$ cat src/rtl/vga_func_pkg.sv
`default_nettype none
// ============================================================================
// vga_func_pkg : display function codes and sequencer state encoding
// Revision     : 1.0
// ============================================================================
package vga_func_pkg;

    localparam int FUNC_W = 2;

    localparam logic [FUNC_W-1:0] FUNC_VRAM     = 2'd0;
    localparam logic [FUNC_W-1:0] FUNC_GPU      = 2'd1;
    localparam logic [FUNC_W-1:0] FUNC_VRAM_ALT = 2'd2;

    typedef enum logic [2:0] {
        ST_IDLE       = 3'd0,
        ST_DRAIN      = 3'd1,
        ST_WAIT_FRAME = 3'd2,
        ST_SWITCH     = 3'd3,
        ST_SETTLE     = 3'd4
    } seq_state_t;

    // Round-robin successor; anything at or past the last legal code wraps to 0.
    function automatic logic [FUNC_W-1:0] next_func(input logic [FUNC_W-1:0] cur,
                                                   input logic [FUNC_W-1:0] last);
        return (cur >= last) ? '0 : cur + 2'd1;
    endfunction

endpackage
`default_nettype wire

$ cat src/rtl/button_debouncer.sv
`default_nettype none
// ============================================================================
// button_debouncer : 2-flop synchronizer plus stability filter, emitting a
//                    one-cycle pulse per accepted low-to-high transition
// Revision         : 1.0
// ============================================================================
module button_debouncer #(
    parameter int DEBOUNCE_CYCLES = 500000
) (
    input  logic clk,
    input  logic rst,
    input  logic btn_i,
    output logic pulse_o
);

    localparam int               HOLD     = (DEBOUNCE_CYCLES < 1) ? 1 : DEBOUNCE_CYCLES;
    localparam int               CNT_W    = (HOLD < 2) ? 1 : $clog2(HOLD);
    localparam logic [CNT_W-1:0] CNT_LAST = CNT_W'(HOLD - 1);

    logic             sync1_q;
    logic             sync2_q;
    logic             stable_q;
    logic             stable_d;
    logic [CNT_W-1:0] cnt_q;
    logic [CNT_W-1:0] cnt_d;
    logic             pulse_q;
    logic             pulse_d;

    always_ff @(posedge clk or posedge rst) begin
        if (rst) begin
            sync1_q  <= 1'b0;
            sync2_q  <= 1'b0;
            stable_q <= 1'b0;
            cnt_q    <= '0;
            pulse_q  <= 1'b0;
        end else begin
            sync1_q  <= btn_i;
            sync2_q  <= sync1_q;
            stable_q <= stable_d;
            cnt_q    <= cnt_d;
            pulse_q  <= pulse_d;
        end
    end

    // Any cycle agreeing with the accepted level restarts the hold count.
    always_comb begin
        stable_d = stable_q;
        cnt_d    = '0;
        pulse_d  = 1'b0;
        if (sync2_q != stable_q) begin
            if (cnt_q == CNT_LAST) begin
                stable_d = sync2_q;
                pulse_d  = sync2_q;
            end else begin
                cnt_d = cnt_q + 1'b1;
            end
        end
    end

    assign pulse_o = pulse_q;

endmodule
`default_nettype wire

$ cat src/rtl/function_sequencer.sv
`default_nettype none
// ============================================================================
// function_sequencer : safely switches the active display function, draining
//                      the GPU and blanking across a frame-aligned switch
// Revision           : 1.0
// ============================================================================
module function_sequencer
    import vga_func_pkg::*;
#(
    parameter int NUM_FUNCS       = 3,
    parameter int RESET_FUNC      = 0,
    parameter int DEBOUNCE_CYCLES = 500000,
    parameter int DRAIN_TIMEOUT   = 65535,
    parameter int SETTLE_FRAMES   = 2
) (
    input  logic       clk,
    input  logic       rst,
    input  logic       btn_next,
    input  logic       sel_valid,
    input  logic [1:0] sel_func,
    output logic       sel_ready,
    input  logic       frame_start,
    input  logic       gpu_busy,
    output logic       gpu_halt,
    output logic [1:0] current_function,
    output logic       force_blank,
    output logic       switch_busy
);

    localparam logic [FUNC_W:0]   NUM_FUNCS_C = NUM_FUNCS[FUNC_W:0];
    localparam logic [FUNC_W-1:0] LAST_FUNC   = FUNC_W'(NUM_FUNCS - 1);
    localparam logic [FUNC_W-1:0] RESET_CODE  = RESET_FUNC[FUNC_W-1:0];

    localparam int CNT_MAX = (DRAIN_TIMEOUT > SETTLE_FRAMES) ? DRAIN_TIMEOUT : SETTLE_FRAMES;
    localparam int CNT_W   = (CNT_MAX < 2) ? 1 : $clog2(CNT_MAX + 1);
    localparam logic [CNT_W-1:0] DRAIN_LAST  = CNT_W'((DRAIN_TIMEOUT > 0) ? DRAIN_TIMEOUT - 1 : 0);
    localparam logic [CNT_W-1:0] SETTLE_LAST = CNT_W'((SETTLE_FRAMES > 0) ? SETTLE_FRAMES - 1 : 0);
    localparam bit               SETTLE_NONE = (SETTLE_FRAMES == 0);

    seq_state_t        state_q;
    seq_state_t        state_d;
    logic [FUNC_W-1:0] target_q;
    logic [FUNC_W-1:0] target_d;
    logic [FUNC_W-1:0] func_q;
    logic [FUNC_W-1:0] func_d;
    logic [CNT_W-1:0]  cnt_q;
    logic [CNT_W-1:0]  cnt_d;
    logic              halt_q;
    logic              halt_d;
    logic              blank_q;
    logic              blank_d;
    logic              busy_q;
    logic              busy_d;

    logic              btn_pulse;
    logic              host_legal;
    logic [FUNC_W-1:0] btn_target;

    button_debouncer #(
        .DEBOUNCE_CYCLES (DEBOUNCE_CYCLES)
    ) u_btn (
        .clk     (clk),
        .rst     (rst),
        .btn_i   (btn_next),
        .pulse_o (btn_pulse)
    );

    assign host_legal = ({1'b0, sel_func} < NUM_FUNCS_C);
    assign btn_target = next_func(func_q, LAST_FUNC);

    always_ff @(posedge clk or posedge rst) begin
        if (rst) begin
            state_q  <= ST_IDLE;
            target_q <= RESET_CODE;
            func_q   <= RESET_CODE;
            cnt_q    <= '0;
            halt_q   <= 1'b0;
            blank_q  <= 1'b0;
            busy_q   <= 1'b0;
        end else begin
            state_q  <= state_d;
            target_q <= target_d;
            func_q   <= func_d;
            cnt_q    <= cnt_d;
            halt_q   <= halt_d;
            blank_q  <= blank_d;
            busy_q   <= busy_d;
        end
    end

    // A host request, even an illegal one, shadows a coincident button pulse.
    always_comb begin
        state_d  = state_q;
        target_d = target_q;
        func_d   = func_q;
        cnt_d    = '0;
        case (state_q)
            ST_IDLE: begin
                if (sel_valid) begin
                    if (host_legal && (sel_func != func_q)) begin
                        target_d = sel_func;
                        state_d  = (func_q == FUNC_GPU) ? ST_DRAIN : ST_WAIT_FRAME;
                    end
                end else if (btn_pulse && (btn_target != func_q)) begin
                    target_d = btn_target;
                    state_d  = (func_q == FUNC_GPU) ? ST_DRAIN : ST_WAIT_FRAME;
                end
            end
            ST_DRAIN: begin
                if (!gpu_busy || (cnt_q == DRAIN_LAST)) begin
                    state_d = ST_WAIT_FRAME;
                end else begin
                    cnt_d = cnt_q + 1'b1;
                end
            end
            ST_WAIT_FRAME: begin
                if (frame_start) begin
                    state_d = ST_SWITCH;
                end
            end
            ST_SWITCH: begin
                func_d  = target_q;
                state_d = ST_SETTLE;
            end
            ST_SETTLE: begin
                if (SETTLE_NONE) begin
                    state_d = ST_IDLE;
                end else if (frame_start) begin
                    if (cnt_q == SETTLE_LAST) begin
                        state_d = ST_IDLE;
                    end else begin
                        cnt_d = cnt_q + 1'b1;
                    end
                end else begin
                    cnt_d = cnt_q;
                end
            end
            default: begin
                state_d = ST_IDLE;
            end
        endcase
    end

    // Outputs are decoded from the next state so the registered copies line up with state_q.
    always_comb begin
        halt_d  = (state_d == ST_DRAIN) || (state_d == ST_WAIT_FRAME) || (state_d == ST_SWITCH);
        blank_d = (state_d == ST_SWITCH) || (state_d == ST_SETTLE);
        busy_d  = (state_d != ST_IDLE);
    end

    assign sel_ready        = (state_q == ST_IDLE);
    assign gpu_halt         = halt_q;
    assign force_blank      = blank_q;
    assign switch_busy      = busy_q;
    assign current_function = func_q;

endmodule
`default_nettype wire

$ cat config.mk
export PLATFORM = ihp-sg13g2
export DESIGN_NAME = function_sequencer
export DESIGN_NICKNAME = d
export VERILOG_FILES = /design/src/rtl/vga_func_pkg.sv /design/src/rtl/button_debouncer.sv /design/src/rtl/function_sequencer.sv
export SDC_FILE = /design/constraint.sdc
export NUM_CORES = 1
export LEC_CHECK = 0
export BUFFER_PORTS_ARGS = -buffer_cell sg13g2_buf_2
export CORE_ASPECT_RATIO = 2
export CORE_MARGIN = 20
export CORE_UTILIZATION = 50
export CTS_BUF_LIST = sg13g2_buf_8
export CTS_CLUSTER_DIAMETER = 120
export DETAILED_ROUTE_END_ITERATION = 10
export MAX_ROUTING_LAYER = Metal4
export PLACE_DENSITY_LB_ADDON = 0.08
export RECOVER_POWER = 25
export SYNTH_ARGS = -nofsm -noshare
export SYNTH_HDL_FRONTEND = slang
export SYNTH_SLANG_ARGS = --single-unit
$ cat constraint.sdc
create_clock -name clk -period 1.6 [get_ports clk]
set_input_delay 0 -clock clk [delete_from_list [all_inputs] [get_ports clk]]
set_output_delay 0 -clock clk [all_outputs]
set_load 0.03 [all_outputs]
==> results of run 1 <==
## flip-flops by register name, summed over array words and instances (netlist names)
register and flops:
switch_busy 1, gpu_halt 1, force_blank 1, u_btn.cnt_q 19
u_btn.sync2_q 1, current_function 2, state_q 3, cnt_q 16
u_btn.sync1_q 1, target_q 2, u_btn.stable_q 1, u_btn.pulse_o 1
## stage by stage
stage / hold slack [ns] / worst slack [ns] / area [sq um]
global route: 0.0631 / 0.0383 / 4910
floorplan: 0.0322 / 0.410 / 4460
finish: 0.0735 / 0.179 / 4910
CTS: 0.0616 / 0.170 / 4910
detailed placement: 0.0928 / 0.172 / 4650
global placement: 0.0912 / 0.235 / 4650
## worst max-delay path: stages, from the launching register on
cell and delay [ns]:
dfrbpq_1 0.21, nand4_1 0.15, or4_1 0.24, o21ai_1 0.17, nor2b_2 0.26, buf_1 0.19, nor2_1 0.06
## Yosys cell counts, types with 4 or more instances
cell      count
nor2b_1       6
xor2_1       21
inv_1        12
nor4_1        5
nand3_1      11
nor2_1       39
o21ai_1      15
xnor2_1      11
a21oi_1       8
nand2_1      19
mux2_1        4
and2_1        7
nand2b_1      6
nand4_1      16
dfrbpq_1     49
nor3_1        7
## metal layers
layer | wire length (um) | vias to the layer above
Metal1 | - | 1001
Metal2 | 4210 | 810
Metal3 | 2410 | 27
Metal4 | 161 | 0
Metal5 | 0 | -
## worst max path at each step
stage / from / end / cells past startpoint
after CTS: cnt_q[11] / cnt_q[15] / 6
after global placement: cnt_q[6] / cnt_q[10] / 6
after floorplan: u_btn.cnt_q[0] / u_btn.cnt_q[13] / 5
final: cnt_q[11] / cnt_q[12] / 6
after detailed placement: cnt_q[11] / cnt_q[15] / 6
after global routing: cnt_q[11] / cnt_q[12] / 6
## power by group through the flow
| stage | Sequential [mW] | Clock, mW | Combinational, mW |
|---|---|---|---|
| floorplan | 1.95 | 0 | 0.291 |
| global placement | 1.91 | 0 | 0.469 |
| detailed placement | 1.92 | 0 | 0.473 |
| CTS | 1.90 | 0.750 | 0.478 |
| global route | 1.91 | 0.801 | 0.528 |
| finish | 1.90 | 0.731 | 0.473 |
## cells by family after synthesis
logic type	Yosys count	share of synthesized area, %
AOI/OAI and AO/OA	28	6.18
xor gates and xnor gates	32	10.4
buffers and inverters	17	2.36
DFF	49	53.8
muxes	4	1.63
and+or+nand+nor	127	25.6
## layout make-up
type                    count  share of cell area [%]
multi-input cells         191                    39.8
repair buffers             29                    4.95
clock inverters             7                   0.775
clock buffers               9                    4.32
flip-flops and latches     49                    48.9
inverters                  12                    1.33
## timing repair
item,in CTS,in global routing
hold buffers,1,0
hold endpoints to repair,1,0
setup buffers,0,0
==> impl_metrics.json, run 1 <==
{
  "synth_seq_area_share_pct": 53.8,
  "setup_viol": 0,
  "status": "complete, no violations",
  "vdd_drop_max_mv": 6.74,
  "finalNonFillerCells": 297,
  "cts_tree": "built",
  "wire_per_inst_um": 22.8,
  "netlist_top_cells_area": "dfrbpq_1, xor2_1, nor2_1, nand4_1, xnor2_1",
  "utilization_pct": 57.7,
  "sw_frac_of_total_pct": 21.2,
  "worstMarginPinSlew_ns": 0.373,
  "htree_num_levels": 3,
  "syn-cell-area_sq_um": 4460,
  "die_x_um": 107,
  "fillers": 466,
  "diodes": 0,
  "ios": 14,
  "r2r_setup_slack_ns": 0.18,
  "grt_pass1_wl_mm": 11.2,
  "synth.net_count": 265,
  "synthFlopType": "dfrbpq_1",
  "p_clk_share_pct": 23.5,
  "drtAntennaViolNets": 0,
  "busiest_layer": "Metal2",
  "multi_input_area_sq_um": 1950,
  "synth_cell_type_count": 27,
  "drt_iter0_drc": 90,
  "ys_ff_latch": 49,
  "hold_viol": 0,
  "clk_latency_ns": 0.17,
  "syn-mean-instance-area_sq_um": 17.4,
  "fin_crit_sh_pct": 88.8,
  "max_cap_viol_count": 0,
  "rows": 34,
  "finalNetCount": 300,
  "power_frac_comb_pct": 15.2,
  "grtUsageTotal_pct": 7.59,
  "path_clk_slew_ns": 0.03,
  "p_leak_nw": 245,
  "grt_pass1_vias": 1861,
  "hold_class": "in -> reg",
  "dpl.cell_count": 280,
  "grt_max_degree": 9,
  "critPathKind": "reg -> reg",
  "fanout_violations": 0,
  "route.detailed.drc": 0,
  "synthCells": 257,
  "wl_mm": 6.78,
  "layout_commonest_cell": "dfrbpq_1",
  "fmax_ghz": 0.704,
  "finClkSkew_ns": 0.00243,
  "worstHoldEndpoint": "cnt_q[0]",
  "p_int_mw": 2.45,
  "finalSetupTns_ns": 0,
  "register_area_sq_um": 2400,
  "arrival_ns": 1.47,
  "cts_buffers": 9,
  "grt.metal3_usage_pct": 6.65,
  "power_density_nw_per_um2": 632,
  "cts.sinks": 49,
  "maxSlewHeadroom_pct": 85.1,
  "slew_viol_final": 0,
  "yosys_warnings": 1,
  "core-area_sq_um": 8510,
  "die_area_sq_um": 18500,
  "well_tap_count": 0,
  "metal2_usage_pct": 16.2,
  "rsz0062_at_grt": "false",
  "fin_total_pwr_mw": 3.11,
  "cts_root_buffer": "buf_8",
  "synth_top_area_share_pct": 53.8,
  "antenna_found_initial": 0,
  "timing.rr.start": "cnt_q[11]",
  "switchingPower_uw": 659,
  "dp_hpwl_mm": 5.18,
  "dr.pass1.iters": 4,
  "reg2reg_to": "cnt_q[12]",
  "initial_core_util_pct": 52.4,
  "reg2regPathDepth": 6,
  "port_buffers": 13,
  "overflow": 0,
  "grt.metal4_usage_pct": 0.152,
  "die_h_um": 174,
  "cts_buffer_depth": 2,
  "start_kind": "register",
  "area_growth_pct": 10.2,
  "drive_gt1_share_pct": 8.42,
  "final_cell_mix": "dfrbpq_1, nor2_1, xor2_1",
  "holdPathStages": 3,
  "routabilityCongestion": 0.559,
  "seqPwrFrac_pct": 61.3,
  "worstPathMaxFanout": 8,
  "worstPathRequired_ns": 1.65,
  "finalCriticalPeriod_ns": 1.42,
  "hold_start": "frame_start",
  "synth_area_leader_cell": "dfrbpq_1",
  "vias": 1838,
  "vias_per_cell": 6.19,
  "cts_resized": 0,
  "critPathCaptureType": "register"
}
(Power assumes the default switching activity.)
==> run 2: changes to the inputs <==
--- a/config.mk
+++ b/config.mk
@@ -13,7 +13,7 @@
 export CTS_CLUSTER_DIAMETER = 120
 export DETAILED_ROUTE_END_ITERATION = 10
 export MAX_ROUTING_LAYER = Metal4
-export PLACE_DENSITY_LB_ADDON = 0.08
+export PLACE_DENSITY = 0.75
 export RECOVER_POWER = 25
 export SYNTH_ARGS = -nofsm -noshare
 export SYNTH_HDL_FRONTEND = slang
==> run 2 against run 1 <==
  * Combinational power decreased by 3%
  * Worst setup slack worse by 0.018 ns
  * Final cell count grew 0.34%
==> impl_metrics.json, run 2 (synthesis results as in run 1) <==
{
  "status": "complete, no violations",
  "grtUsageTotal_pct": 7.52,
  "fanout_violations": 0,
  "layout_commonest_cell": "dfrbpq_1",
  "worstPathMaxFanout": 8,
  "fillers": 479,
  "maxSlewHeadroom_pct": 86.9,
  "max_cap_viol_count": 0,
  "cts_tree": "built",
  "whs_ns": 0.0669,
  "path_clk_slew_ns": 0.03,
  "fin_total_pwr_mw": 3.08,
  "arrival_ns": 1.49,
  "register_area_sq_um": 2400,
  "finalCriticalPeriod_ns": 1.44,
  "drive_gt1_share_pct": 7.38,
  "grt_pass1_wl_mm": 11.1,
  "slew_viol_final": 0,
  "wire_per_inst_um": 22.0,
  "overflow": 0,
  "cts_root_buffer": "buf_8",
  "route.detailed.drc": 0,
  "finClkSkew_ns": 0.00230,
  "fin_crit_sh_pct": 89.9,
  "port_buffers": 13,
  "htree_num_levels": 3,
  "cts_buffer_depth": 2,
  "crit_start": "cnt_q[11]",
  "clk_latency_ns": 0.17,
  "setup_viol": 0,
  "p_leak_nw": 242,
  "wl_mm": 6.57,
  "die_x_um": 107,
  "diodes": 0,
  "utilization_pct": 57.7,
  "vdd_drop_max_mv": 3.70,
  "vias_per_cell": 6.15,
  "cp_top_family": "simple AND/OR/NAND/NOR gates",
  "final_cell_mix": "dfrbpq_1, nor2_1, xor2_1",
  "crit_slowest_cell": "or4_1",
  "drt_iter0_drc": 98,
  "power_density_nw_per_um2": 627,
  "hold_start": "frame_start",
  "drtAntennaViolNets": 0,
  "hold_class": "in -> reg",
  "finalNetCount": 301,
  "grt_pass1_vias": 1815,
  "regMostFlops": "u_btn.cnt_q",
  "timing.rr.start": "cnt_q[11]",
  "routabilityCongestion": 0.561,
  "dp_slack_ns": 0.166,
  "cts.sinks": 49,
  "antenna_found_initial": 0,
  "dp_hpwl_mm": 5.06,
  "worstPathCellList": "nand4_1, or4_1, o21ai_1, nor2b_2, buf_1, nor2_1",
  "multi_input_area_sq_um": 1950,
  "dr.pass1.iters": 4,
  "vias": 1833,
  "largest_reg_flops": 19,
  "cts_buffers": 9,
  "setup_ws_ns": 0.161,
  "rsz0062_at_grt": "false",
  "die_area_sq_um": 18500,
  "rows": 34,
  "start_kind": "register",
  "hold_viol": 0,
  "area_growth_pct": 10.2,
  "well_tap_count": 0,
  "critPathKind": "reg -> reg",
  "ios": 14,
  "critPathCaptureType": "register",
  "finalSetupTns_ns": 0,
  "core-area_sq_um": 8510,
  "grt_max_degree": 9,
  "worstMarginPinSlew_ns": 0.328,
  "fmax_ghz": 0.695,
  "critPathMaxStageDelay_ns": 0.25,
  "top_regs": "u_btn.cnt_q (19), cnt_q (16), state_q (3)",
  "worstPathRequired_ns": 1.65,
  "initial_core_util_pct": 52.4,
  "die_h_um": 174,
  "crit_buf_inv": 1
}
-- run 2: cell count changes in the layout (fill, tap and decap cells not counted) --
cell | before | now
buf_1 | 15 | 19
buf_2 | 13 | 10
-- run 2: tightest hold or removal path, delay by kind of cell --
family                 cells  cell delay (ns)
AO/OA/AOI/OAI              1             0.04
buffers and inverters      1             0.08
AND/OR/NAND/NOR            1             0.08
-- run 2: stage by stage --
stage | area [sq um] | cells
2_1_floorplan | 4460 | 257
3_3_place_gp | 4660 | 281
3_5_place_dp | 4660 | 281
4_1_cts | 4920 | 298
5_1_grt | 4920 | 298
6_report | 4920 | 298
-- run 2: layout make-up --
cell class | count | area share (%)
flip-flops and latches | 49 | 48.8
multi-input cells | 191 | 39.8
repair buffers | 30 | 4.98
clock buffers | 9 | 4.32
inverters | 12 | 1.33
clock inverters | 7 | 0.775
-- run 2: repair_timing --
| item | CTS | global route |
|---|---|---|
| setup buffers | 0 | 0 |
| endpoints found under the hold margin | 1 | 0 |
| gates resized for setup | 0 | 0 |
| hold buffers | 1 | 0 |
-- run 2: path summary, 6_finish.rpt --
kind | depth (start not counted) | slack [ns] | endpoint
max | 6 | 0.16 | cnt_q[11]
min | 3 | 0.07 | cnt_q[0]
max reg2reg | 6 | 0.16 | cnt_q[11]
min reg2reg | 0 | 0.20 | u_btn.sync2_q
max in group asynchronous | 4 | 0.91 | cnt_q[15]
min in group asynchronous | 2 | 0.17 | u_btn.stable_q
-- run 2: layer usage --
metal	wire length (um)	vias to the layer above	global-route usage [%]	share of wire, %
Metal1	-	998	-	-
Metal2	4090	798	16.3	62
Metal3	2250	37	6.50	34
Metal4	220	0	0	3.3
Metal5	0	-	-	0
-- run 2: report_power, final --
group | internal (mW) | switching, mW | total (mW)
Sequential | 1.83 | 0.0677 | 1.90
Clock | 0.427 | 0.293 | 0.720
Combinational | 0.180 | 0.280 | 0.460
